$ cat config.mk
export PLATFORM = asap7
export DESIGN_NAME = dac_spi_in
export DESIGN_NICKNAME = d
export VERILOG_FILES = /design/src/rtl/dac_spi_pkg.sv /design/src/rtl/dac_spi_in_sync_edge.sv /design/src/rtl/dac_spi_in.sv
export SDC_FILE = /design/constraint.sdc
export NUM_CORES = 1
export LEC_CHECK = 0
export BUFFER_PORTS_ARGS = -buffer_cell BUFx2_ASAP7_75t_R
export CAP_MARGIN = 10
export CORE_MARGIN = 1
export CORE_UTILIZATION = 45
export CORNER = BC
export CTS_CLUSTER_SIZE = 20
export DETAILED_ROUTE_END_ITERATION = 8
export PLACE_DENSITY = 0.68
export SYNTH_ARGS = -nofsm -noshare
export SYNTH_HDL_FRONTEND = slang
export SYNTH_SLANG_ARGS = --single-unit
$ cat constraint.sdc
# times in ps, capacitances in fF
create_clock -name i_Clock -period 320 [get_ports i_Clock]
set_clock_uncertainty 15 [all_clocks]
set_input_delay 48 -clock i_Clock [delete_from_list [all_inputs] [get_ports i_Clock]]
set_output_delay 48 -clock i_Clock [all_outputs]
set_load 3 [all_outputs]
$ cat src/rtl/dac_spi_pkg.sv
// Shared definitions for the DAC SPI receiver: default sizes, FSM state
// encodings (one-hot) and the bit-counter width helper.
package dac_spi_pkg;

    localparam int DATA_WIDTH_DEF  = 24;
    localparam int SYNC_STAGES_DEF = 2;

    localparam logic [1:0] ST_IDLE  = 2'b01;
    localparam logic [1:0] ST_SHIFT = 2'b10;

    // Counter must reach DATA_WIDTH+1 so over-long frames stay detectable.
    function automatic int cnt_width(input int w);
        return $clog2(w + 2);
    endfunction

endpackage

$ cat src/rtl/dac_spi_in_sync_edge.sv
// spi_sync_edge: SYNC_STAGES-deep synchroniser followed by one edge-detect flop.
// Ports: i_Clock/i_Reset, i_Async (raw input), o_Level (aligned level),
//        o_Rise / o_Fall (registered one-cycle edge pulses aligned with o_Level).
module spi_sync_edge #(
    parameter int   SYNC_STAGES = 2,
    parameter logic RESET_VAL   = 1'b1
) (
    input  logic i_Clock,
    input  logic i_Reset,
    input  logic i_Async,
    output logic o_Level,
    output logic o_Rise,
    output logic o_Fall
);

    logic [SYNC_STAGES-1:0] r_Sync;
    logic                   r_Prev;
    logic                   r_Rise;
    logic                   r_Fall;
    logic                   w_Sync;

    assign w_Sync = r_Sync[SYNC_STAGES-1];

    always_ff @(posedge i_Clock or posedge i_Reset) begin
        if (i_Reset) begin
            r_Sync <= {SYNC_STAGES{RESET_VAL}};
            r_Prev <= RESET_VAL;
            r_Rise <= 1'b0;
            r_Fall <= 1'b0;
        end else begin
            r_Sync <= {r_Sync[SYNC_STAGES-2:0], i_Async};
            r_Prev <= w_Sync;
            // Pulses are registered alongside r_Prev so level and edge line up.
            r_Rise <= w_Sync & ~r_Prev;
            r_Fall <= ~w_Sync & r_Prev;
        end
    end

    assign o_Level = r_Prev;
    assign o_Rise  = r_Rise;
    assign o_Fall  = r_Fall;

endmodule

$ cat src/rtl/dac_spi_in.sv
// dac_spi_in: oversampling SPI slave receiver (CS low, SCK idle high, MSB first).
// Ports: i_Clock, i_Reset (async high), i_SPI_CS/Clock/Data (async SPI inputs),
//        o_Data (last good word), o_Valid / o_Frame_Error (1-cycle pulses), o_Busy.
module dac_spi_in
    import dac_spi_pkg::*;
#(
    parameter int DATA_WIDTH  = DATA_WIDTH_DEF,
    parameter int SYNC_STAGES = SYNC_STAGES_DEF
) (
    input  logic                  i_Clock,
    input  logic                  i_Reset,
    input  logic                  i_SPI_CS,
    input  logic                  i_SPI_Clock,
    input  logic                  i_SPI_Data,
    output logic [DATA_WIDTH-1:0] o_Data,
    output logic                  o_Valid,
    output logic                  o_Frame_Error,
    output logic                  o_Busy
);

    localparam int            CW     = cnt_width(DATA_WIDTH);
    localparam logic [CW-1:0] C_FULL = CW'(DATA_WIDTH);
    localparam logic [CW-1:0] C_SAT  = CW'(DATA_WIDTH + 1);

    logic                  w_Cs_Level;
    logic                  w_Cs_Rise;
    logic                  w_Cs_Fall;
    logic                  w_Sck_Level;
    logic                  w_Sck_Rise;
    logic                  w_Sck_Fall;
    logic                  w_Data;
    logic                  w_unused_ok;
    logic [CW-1:0]         w_Count_Next;
    logic [DATA_WIDTH-1:0] w_Shift_Next;

    logic [SYNC_STAGES:0]  r_Data_Sync;
    logic [SYNC_STAGES:0]  r_Settle;
    logic                  r_Armed;
    logic [1:0]            r_State;
    logic [CW-1:0]         r_Count;
    logic [DATA_WIDTH-1:0] r_Shift;
    logic [DATA_WIDTH-1:0] r_Data;
    logic                  r_Valid;
    logic                  r_Frame_Error;

    spi_sync_edge #(.SYNC_STAGES(SYNC_STAGES), .RESET_VAL(1'b1)) u_cs (
        .i_Clock (i_Clock),
        .i_Reset (i_Reset),
        .i_Async (i_SPI_CS),
        .o_Level (w_Cs_Level),
        .o_Rise  (w_Cs_Rise),
        .o_Fall  (w_Cs_Fall)
    );

    spi_sync_edge #(.SYNC_STAGES(SYNC_STAGES), .RESET_VAL(1'b1)) u_sck (
        .i_Clock (i_Clock),
        .i_Reset (i_Reset),
        .i_Async (i_SPI_Clock),
        .o_Level (w_Sck_Level),
        .o_Rise  (w_Sck_Rise),
        .o_Fall  (w_Sck_Fall)
    );

    assign w_unused_ok = w_Sck_Level ^ w_Sck_Fall;

    // Extra stage keeps data at the same depth as the registered SCK edge.
    assign w_Data = r_Data_Sync[SYNC_STAGES];

    assign w_Count_Next = !w_Sck_Rise    ? r_Count :
                          (r_Count == C_SAT) ? r_Count : r_Count + 1'b1;
    assign w_Shift_Next = w_Sck_Rise ? {r_Shift[DATA_WIDTH-2:0], w_Data} : r_Shift;

    // Synchronisers reset to idle-high; until a genuine CS-high has been seen
    // after reset, a CS fall is a reset artefact (or a frame already under way).
    always_ff @(posedge i_Clock or posedge i_Reset) begin
        if (i_Reset) begin
            r_Data_Sync <= '0;
            r_Settle    <= '0;
            r_Armed     <= 1'b0;
        end else begin
            r_Data_Sync <= {r_Data_Sync[SYNC_STAGES-1:0], i_SPI_Data};
            r_Settle    <= {r_Settle[SYNC_STAGES-1:0], 1'b1};
            r_Armed     <= r_Armed | (r_Settle[SYNC_STAGES] & w_Cs_Level);
        end
    end

    always_ff @(posedge i_Clock or posedge i_Reset) begin
        if (i_Reset) begin
            r_State       <= ST_IDLE;
            r_Count       <= '0;
            r_Shift       <= '0;
            r_Data        <= '0;
            r_Valid       <= 1'b0;
            r_Frame_Error <= 1'b0;
        end else begin
            r_Valid       <= 1'b0;
            r_Frame_Error <= 1'b0;
            case (r_State)
                ST_IDLE: begin
                    if (w_Cs_Fall && r_Armed) begin
                        r_State <= ST_SHIFT;
                        r_Count <= '0;
                        r_Shift <= '0;
                    end
                end
                ST_SHIFT: begin
                    r_Shift <= w_Shift_Next;
                    r_Count <= w_Count_Next;
                    // A coincident SCK bit is already folded into *_Next.
                    if (w_Cs_Rise) begin
                        r_State <= ST_IDLE;
                        if (w_Count_Next == C_FULL) begin
                            r_Data  <= w_Shift_Next;
                            r_Valid <= 1'b1;
                        end else begin
                            r_Frame_Error <= 1'b1;
                        end
                    end
                end
                default: r_State <= ST_IDLE;
            endcase
        end
    end

    assign o_Data        = r_Data;
    assign o_Valid       = r_Valid;
    assign o_Frame_Error = r_Frame_Error;
    assign o_Busy        = (r_State == ST_SHIFT);

endmodule
==> results of run 1 <==
worst max-delay path, cell delays in order (launching register included):
cell	delay, ps
DFFASRHQNx1	52
INVx1	17
NAND2x1	25
INVx1	18
BUFx2	21
placed cells by master (no fill, tap or decap):
cell type    netlist  layout
OR3x1              3       3
OR2x2              1       1
NAND2x1            3       3
OA21x2             2       2
TIEHIx1            1      74
AO21x2             1       1
NOR2x1             1       1
BUFx12             0       1
INVx3              0       2
AND3x1             3       3
INVx1             49      48
AND2x2            27      27
AO32x1             1       1
AOI211x1          24      24
OR4x1              3       3
BUFx2             17      48
AO21x1            54      54
INVx2              0       1
OAI22x1           24      24
DFFASRHQNx1       73      73
OAI21x1            3       3
INVx4              0       4
BUFx6f             4       2
BUFx3              0       8
OR5x1              2       2
AND4x1             2       2
cell type report:
class | count | area (um^2) | share of cell area
clock buffer | 10 | 0.889 | 0.0154
timing repair buffer | 49 | 3.83 | 0.0664
sequential | 73 | 27.7 | 0.479
multi-input combinational | 154 | 17.3 | 0.299
tie | 74 | 3.24 | 0.0560
tap | 76 | 2.22 | 0.0384
inverter | 49 | 2.16 | 0.0374
clock inverter | 6 | 0.496 | 0.00858
cells by family (layout without fill, tap and decap cells):
family | Yosys count | count (layout) | share of synthesized area
compound gates | 109 | 109 | 0.270
buf+inv | 70 | 114 | 0.0810
flops | 73 | 73 | 0.565
other cells | 1 | 74 | 0.000894
simple gates | 45 | 45 | 0.0831
routing by layer:
layer / share of wire / global-route usage / wire [um]
M4: 0.084 / 0.0195 / 68
M3: 0.51 / 0.142 / 409
M7: 0 / 0 / 0
M2: 0.38 / 0.150 / 303
M5: 0.032 / 0.0264 / 26
M6: 0 / 0 / 0
flip-flops by register name (all words and copies together), names as in the netlist, 2 cells and up:
| name | flops |
|---|---|
| r_State | 2 |
| u_cs.r_Sync | 2 |
| r_Settle | 3 |
| o_Data | 24 |
| r_Data_Sync | 3 |
| r_Count | 5 |
| r_Shift | 24 |
| u_sck.r_Sync | 2 |
how the worst max path moves through the flow:
stage / startpoint / end / slack [ps] / depth (start not counted)
after detailed placement: r_Count[1]$_DFFE_PP0P_ / o_Data[22]$_DFFE_PP0P_ / 87 / 4
after CTS: r_State[1]$_DFFE_PP0P_ / o_Busy / 75 / 4
final: r_State[1]$_DFFE_PP0P_ / o_Busy / 76 / 4
after floorplan: i_Reset / r_State[0]$_DFFE_PP1P_ / 58 / 1
after global placement: r_Count[1]$_DFFE_PP0P_ / o_Data[6]$_DFFE_PP0P_ / 89 / 4
after global routing: r_State[1]$_DFFE_PP0P_ / o_Busy / 65 / 4
repair_timing:
item	CTS	global route
endpoints found under the hold margin	11	0
setup buffers	0	0
hold buffers	8	0
gates resized for setup	0	0
power by group through the flow:
stage | sequential (mW) | combinational, mW | clock [mW]
floorplan | 0.220 | 0.0457 | 0
global placement | 0.220 | 0.0510 | 0
detailed placement | 0.220 | 0.0515 | 0
CTS | 0.213 | 0.0536 | 0.203
global route | 0.214 | 0.0569 | 0.214
finish | 0.213 | 0.0536 | 0.202
stage by stage:
stage                     hold WS (ps)   util  std cells  setup WS, ps
after floorplan                   15.8      -        371          57.9
after CTS                         3.71  0.543        491          74.7
after global routing              1.02  0.543        491          64.6
after detailed placement          16.4  0.525        467          86.8
after global placement            16.0  0.525        467          89.3
final                             4.75  0.543        491          75.9
==> results_dict.tcl, run 1 <==
set metrics [dict create \
    yosys-top-cells-area "DFFASRHQNx1 57%, AO21x1 9.7%, AOI211x1 8.6%" \
    status "finished, final reports clean" \
    insertion_delay_ps 48 \
    switching_share 0.363 \
    fin_crit_sh 0.763 \
    hp-class "input pin to register" \
    syn_to_final_growth_pct 18.0 \
    max_freq_ghz 4.10 \
    p_total_mw 0.469 \
    ys_async_sr_fraction 1.00 \
    cts_tree "built" \
    power-per-cell-area_nw_per_um2 8120 \
    antenna_left 0 \
    drtIter0Drc 115 \
    cts-root-buf "BUFx2" \
    core_area_um2 106 \
    die_w_um 12.4 \
    arrival_ps 181 \
    nets 415 \
    wl_um 808 \
    drt_pass1_iterations 3 \
    holdPathStages 3 \
    setup_violations 0 \
    dp_hpwl_um 560 \
    setup_tns_ps 0 \
    rsz0062_at_grt "no" \
    power.switching_mw 0.170 \
    synth_common_cells "73 x DFFASRHQNx1, 54 x AO21x1, 49 x INVx1" \
    critical_path_required_ps 257 \
    yosys_warnings 1 \
    initial_core_util 0.460 \
    io_buffers 31 \
    wl_per_cell_um 1.65 \
    endpoint_kind "primary output" \
    grt_max_degree 43 \
    num-fill-cells 563 \
    start_kind "register" \
    overflow 0 \
    tightest_slew_ps 103 \
    grt_pass1_wl_um 1360 \
    synth_top_area_frac 0.565 \
    n_antenna_cell 0 \
    reg2reg_slack_ps 78 \
    drc 0 \
    min_period_ps 244 \
    cts_sinks 73 \
    slew_violations 0 \
    r2r-start "r_Count[1]$_DFFE_PP0P_" \
    vias 3059 \
    dpl_cell_area_um2 55.8 \
    p_seq_frac 0.455 \
    maxCapViolCount 0 \
    worstRegToRegCells 4 \
    die_area_um2 154 \
    ys_seq_area_frac 0.565 \
    clk_path_buf_depth 2 \
    worstPathMaxFanout 6 \
    htreeDepth 3 \
    drive_above_1_share 0.234 \
    gp_congestion 0.529 \
    intPower_mw 0.299 \
    track_usage 0.0689 \
    ys_types 21 \
    reg2reg_to "o_Data[22]$_DFFE_PP0P_" \
    pin_count 32 \
    min_from "i_SPI_Clock" \
    pwr-share-comb 0.114 \
    yosys.area.top_type "DFFASRHQNx1" \
    cts_made_buffers 9 \
    power_frac_clock 0.430 \
    clkTransAtPathRegs_ps 30 \
    hold_viol_final 0 \
    die_h_um 12.4 \
    vias_per_cell 6.23 \
    synth_area_um2 48.9 \
    ys_seq_elements 73 \
    criticalPathCategory "register to primary output" \
    avgSynthCellArea_um2 0.164 \
    grt_pass1_vias 2896 \
    design_area_um2 57.8 \
    netlist_instances 298 \
    synth_ff_type "DFFASRHQNx1" \
    peakVddDrop_v 0.00245 \
    leakagePower_nw 23.7 \
    slew_headroom 0.678 \
    worstHoldEndpoint "u_sck.r_Sync[0]$_DFF_PP1_" \
    rows 38 \
    yosysMostFrequentCell "DFFASRHQNx1" \
]
No activity file was read; power rests on OpenSTA's default activity.
==> inputs of run 2 (changes only) <==
- ABC_AREA: unset -> 1
- PLACE_DENSITY: 0.68 -> 0.67
- clock period: 320 -> 250 ps (I/O delays scaled with it)
==> results_dict.tcl, run 2 <==
set metrics [dict create \
    peakVddDrop_v 0.00693 \
    num-fill-cells 643 \
    crit_buf_inv 1 \
    multi_input_area_um2 24.4 \
    synth_ff_type "DFFASRHQNx1" \
    core_area_um2 124 \
    yosys_warnings 1 \
    drc 0 \
    endpoint_kind "register" \
    slowest_delay_ps 60 \
    cts_hold_buf 10 \
    grt_max_degree 49 \
    final-seq-area_um2 27.7 \
    yosysMostFrequentCell "DFFASRHQNx1" \
    hold_viol_final 0 \
    max_freq_ghz 4.25 \
    post-cts-setup-buffer-count 0 \
    power-per-cell-area_nw_per_um2 9370 \
    m2_length_um 325 \
    wl_um 857 \
    overflow 0 \
    critPathSlowestCell "DFFASRHQNx1" \
    crit_chain "NOR2x2, NAND2x1, XOR2x2, NOR2x1, NAND2x2, BUFx6f, OAI21x1, NAND2x2" \
    critical_path_required_ps 269 \
    synth_area_um2 57.4 \
    yosys.area.top_type "DFFASRHQNx1" \
    maxCapViolCount 0 \
    ys_async_sr_fraction 1.00 \
    htreeDepth 3 \
    antenna_left 0 \
    initial_core_util 0.461 \
    arrival_ps 254 \
    setup_tns_ps 0 \
    fin_crit_sh 0.942 \
    track_usage 0.0634 \
    syn_to_final_growth_pct 16.5 \
    drt_pass1_iterations 2 \
    rows 41 \
    insertion_delay_ps 48 \
    dp_hpwl_um 580 \
    wl_m3_um 449 \
    start_kind "register" \
    min_period_ps 235 \
    slew_violations 0 \
    grt_pass1_vias 3302 \
    power_frac_clock 0.460 \
    wl_per_cell_um 1.54 \
    fin_util 0.537 \
    switching_share 0.377 \
    netlist_instances 353 \
    clkTransAtPathRegs_ps 20 \
    nets 474 \
    dr_wl_m4_um 61 \
    cts_sinks 73 \
    avgSynthCellArea_um2 0.162 \
    die_area_um2 177 \
    layout_common_cells "74 x TIEHIx1, 73 x DFFASRHQNx1, 69 x INVx1" \
    synth_common_cells "73 x DFFASRHQNx1, 70 x INVx1, 34 x NOR2x1" \
    slew_headroom 0.617 \
    io_buffers 31 \
    highest_layer "M5" \
    cts_resized 0 \
    cts_made_buffers 9 \
    pin_count 32 \
    ys_types 24 \
    tightest_slew_ps 123 \
    n_antenna_cell 0 \
    critPathMostFrequentCell "NAND2x2" \
    leakagePower_nw 31.0 \
    p_total_mw 0.626 \
    final_common_cell "TIEHIx1" \
    crit_family "simple AND/OR/NAND/NOR gates" \
    status "finished, final reports clean" \
    drtIter0Drc 100 \
    hp-class "input pin to register" \
    intPower_mw 0.390 \
    die_h_um 13.3 \
    power.switching_mw 0.236 \
    drive_above_1_share 0.259 \
    vias 3361 \
    rsz0062_at_grt "no" \
    die_w_um 13.3 \
    synth_top_area_frac 0.482 \
    p_seq_frac 0.438 \
    setup_violations 0 \
    criticalPathCategory "register to register" \
    ys_seq_area_frac 0.482 \
    ys_seq_elements 73 \
    worstPathMaxFanout 25 \
    yosys-top-cells-area "DFFASRHQNx1 48%, NAND3x2 10%, OAI21x1 5.9%" \
    gp_congestion 0.510 \
    whs_ps 6.83 \
    vias_per_cell 6.04 \
    cts_tree "built" \
    cts-root-buf "BUFx4" \
    clk_path_buf_depth 2 \
    grt_pass1_wl_um 1480 \
    pwr-share-comb 0.103 \
]
## run 2: changes by cell type after synthesis, sizes merged, moves of 7 or more
cell    change
NOR2       +35
AO32       +24
OAI22      -23
AND2       -24
AO21       -30
INV        +22
XOR2        +7
AOI211     -24
OAI21      +26
NAND2      +28
NAND3      +25
## run 2: power by group through the flow
stage                     clock, mW  sequential, mW  combinational [mW]
after floorplan                   0           0.282              0.0531
after global placement            0           0.282              0.0602
after detailed placement          0           0.282              0.0603
after CTS                     0.294           0.274              0.0637
after global routing          0.305           0.274              0.0684
final                         0.288           0.274              0.0642
## run 2: worst reg2reg max path: cells and delay by family (launching register included)
kind            cells  stage delay, ps
flops               1              60
xor+xnor            1              27
compound gates      1              19
buf+inv             1              25
simple gates        5              75
## run 2: layout make-up
type / instances / share of cell area
timing repair buffer: 53 / 0.0631
sequential: 73 / 0.414
tap: 82 / 0.0358
multi-input combinational: 187 / 0.365
inverter: 71 / 0.0469
clock buffer: 9 / 0.0137
clock inverter: 7 / 0.0129
tie: 74 / 0.0485
## run 2: cell families after synthesis
family          Yosys count  share of synthesized area
simple gates             98                      0.250
flops                    73                      0.482
other cells               1                   0.000763
buf+inv                  92                     0.0920
xor+xnor                  7                     0.0198
compound gates           82                      0.155
## run 2: path summary, 6_finish.rpt
path	from	end	slack (ps)	depth (start not counted)
setup / recovery	r_Count[0]$_DFFE_PP0P_	o_Data[4]$_DFFE_PP0P_	15	8
hold / removal	i_SPI_CS	u_cs.r_Sync[0]$_DFF_PP1_	7	4
setup reg to reg	r_Count[0]$_DFFE_PP0P_	o_Data[4]$_DFFE_PP0P_	15	8
hold reg to reg	r_Data_Sync[0]$_DFF_PP0_	r_Data_Sync[1]$_DFF_PP0_	14	1
max in group asynchronous	i_Reset	o_Data[2]$_DFFE_PP0P_	138	4
min in group asynchronous	i_Reset	u_cs.o_Fall$_DFF_PP0_	11	3
## run 2: metal layers
metal,track usage,up-vias
M1,-,1272
M2,0.143,1913
M3,0.128,151
M4,0.0204,25
M5,0.0202,0
M6,0,0
M7,0,-
## run 2: metrics by stage
step	instances	setup WS [ps]	instance area (um^2)
2_1_floorplan	426	26.9	60.6
5_1_grt	556	6.42	66.8
6_report	556	14.6	66.8
4_1_cts	556	15.3	66.8
3_5_place_dp	530	19.0	64.3
3_3_place_gp	530	20.3	64.3
==> inputs of run 3 (changes only) <==
- RECOVER_POWER: unset -> 50
- SKIP_LAST_GASP: unset -> 1
==> results_dict.tcl, run 3 (same netlist as run 2, synthesis figures left out) <==
set metrics [dict create \
    worstPathMaxFanout 25 \
    pin_count 32 \
    rows 41 \
    worstRegToRegCells 8 \
    worstHoldEndpoint "u_cs.r_Sync[0]$_DFF_PP1_" \
    fin_util 0.536 \
    initial_core_util 0.461 \
    layout.cells.non_filler 556 \
    cts_tree "built" \
    insertion_delay_ps 48 \
    setup_tns_ps 0 \
    max_freq_ghz 4.25 \
    hold_viol_final 0 \
    maxCapViolCount 0 \
    die_h_um 13.3 \
    crit_buf_inv 1 \
    layout_common_cells "74 x TIEHIx1, 73 x DFFASRHQNx1, 70 x INVx1" \
    cts-root-buf "BUFx4" \
    rsz0062_at_grt "no" \
    die_w_um 13.3 \
    cts_resized 0 \
    slew_violations 0 \
    startpoint "r_Count[0]$_DFFE_PP0P_" \
    grt_max_degree 49 \
    slowest_delay_ps 60 \
    clkTransAtPathRegs_ps 20 \
    htreeDepth 3 \
    criticalPathCategory "register to register" \
    overflow 0 \
    min_period_ps 235 \
    fin_crit_sh 0.942 \
    wl_m3_um 449 \
    crit_family "simple AND/OR/NAND/NOR gates" \
    grt_pass1_wl_um 1480 \
    io_buffers 31 \
    drive_above_1_share 0.257 \
    setup_violations 0 \
    arrival_ps 254 \
    dpl_cell_area_um2 64.3 \
    core_area_um2 124 \
    n_antenna_cell 0 \
    cts_made_buffers 9 \
    dp.cells 530 \
    drt_pass1_iterations 2 \
    r2r-start "r_Count[0]$_DFFE_PP0P_" \
    p_total_mw 0.625 \
    multi_input_area_um2 24.4 \
    design_area_um2 66.7 \
    syn_to_final_growth_pct 16.3 \
    reg2reg_to "o_Data[4]$_DFFE_PP0P_" \
    nets 474 \
    track_usage 0.0634 \
    wl_per_cell_um 1.54 \
    drc 0 \
    reg2reg_slack_ps 15 \
    drtIter0Drc 100 \
    cts_sinks 73 \
    vias 3361 \
    dr_wl_m4_um 61 \
    antenna_left 0 \
    power-per-cell-area_nw_per_um2 9370 \
    hp-class "input pin to register" \
    critical_path_required_ps 269 \
    status "finished, final reports clean" \
    die_area_um2 177 \
    crit_chain "NOR2x2, NAND2x1, XOR2x2, NOR2x1, NAND2x2, BUFx6f, OAI21x1, NAND2x2" \
    critPathMostFrequentCell "NAND2x2" \
    post-cts-setup-buffer-count 0 \
    num-fill-cells 644 \
    min_from "i_SPI_CS" \
    wl_um 857 \
    tightest_slew_ps 226 \
    gp_congestion 0.510 \
    holdPathStages 4 \
    vias_per_cell 6.04 \
    clk_path_buf_depth 2 \
    slew_headroom 0.294 \
    leakagePower_nw 30.9 \
    m2_length_um 325 \
    grt_pass1_vias 3302 \
    start_kind "register" \
    final-seq-area_um2 27.7 \
    dp_hpwl_um 580 \
    final_common_cell "TIEHIx1" \
    peakVddDrop_v 0.00693 \
    critPathSlowestCell "DFFASRHQNx1" \
    endpoint_kind "register" \
]
==> run 3: layout make-up <==
class	count	area share
tie	74	0.0485
sequential	73	0.415
clock buffer	9	0.0138
inverter	71	0.0468
tap	82	0.0358
clock inverter	7	0.0129
multi-input combinational	187	0.365
timing repair buffer	53	0.0619
==> run 3: worst register-to-register path, stage by stage, from the launching register on <==
cell         delay [ps]
DFFASRHQNx1          60
NOR2x2               26
NAND2x1              15
XOR2x2               27
NOR2x1               13
NAND2x2               9
BUFx6f               25
OAI21x1              19
NAND2x2              13
==> run 3: where the power goes <==
| part | internal, mW | total, mW | switching, mW |
|---|---|---|---|
| logic | 0.0139 | 0.0634 | 0.0495 |
| registers | 0.269 | 0.274 | 0.00501 |
| clock network | 0.106 | 0.288 | 0.181 |
| total | 0.389 | 0.625 | 0.236 |
==> run 3: what timing repair did <==
| item | in CTS | in global routing |
|---|---|---|
| endpoints found under the hold margin | 8 | 0 |
| setup endpoints to repair | 0 | 0 |
| hold buffers | 10 | 0 |
==> run 3: worst max path at each step <==
stage	cells after the start	slack [ps]	to
6_report	8	15	o_Data[4]$_DFFE_PP0P_
5_1_grt	8	6	o_Data[10]$_DFFE_PP0P_
4_1_cts	8	15	o_Data[10]$_DFFE_PP0P_
3_5_place_dp	8	19	o_Data[10]$_DFFE_PP0P_
3_3_place_gp	8	20	o_Data[6]$_DFFE_PP0P_
2_1_floorplan	8	27	o_Data[0]$_DFFE_PP0P_
==> run 3: through the flow <==
stage	setup slack, ps	hold slack (ps)
2_1_floorplan	26.9	12.5
3_5_place_dp	19.0	16.1
3_3_place_gp	20.3	16.0
4_1_cts	15.3	5.11
5_1_grt	6.42	4.56
6_report	14.6	6.83
==> run 3: layer usage <==
layer  vias to the layer above  share of wire  GRT usage
M2                        1913           0.38      0.143
M7                           -              0          0
M3                         151           0.52      0.128
M4                          25          0.071     0.0204
M1                        1272              -          -
M6                           0              0          0
M5                           0          0.025     0.0202
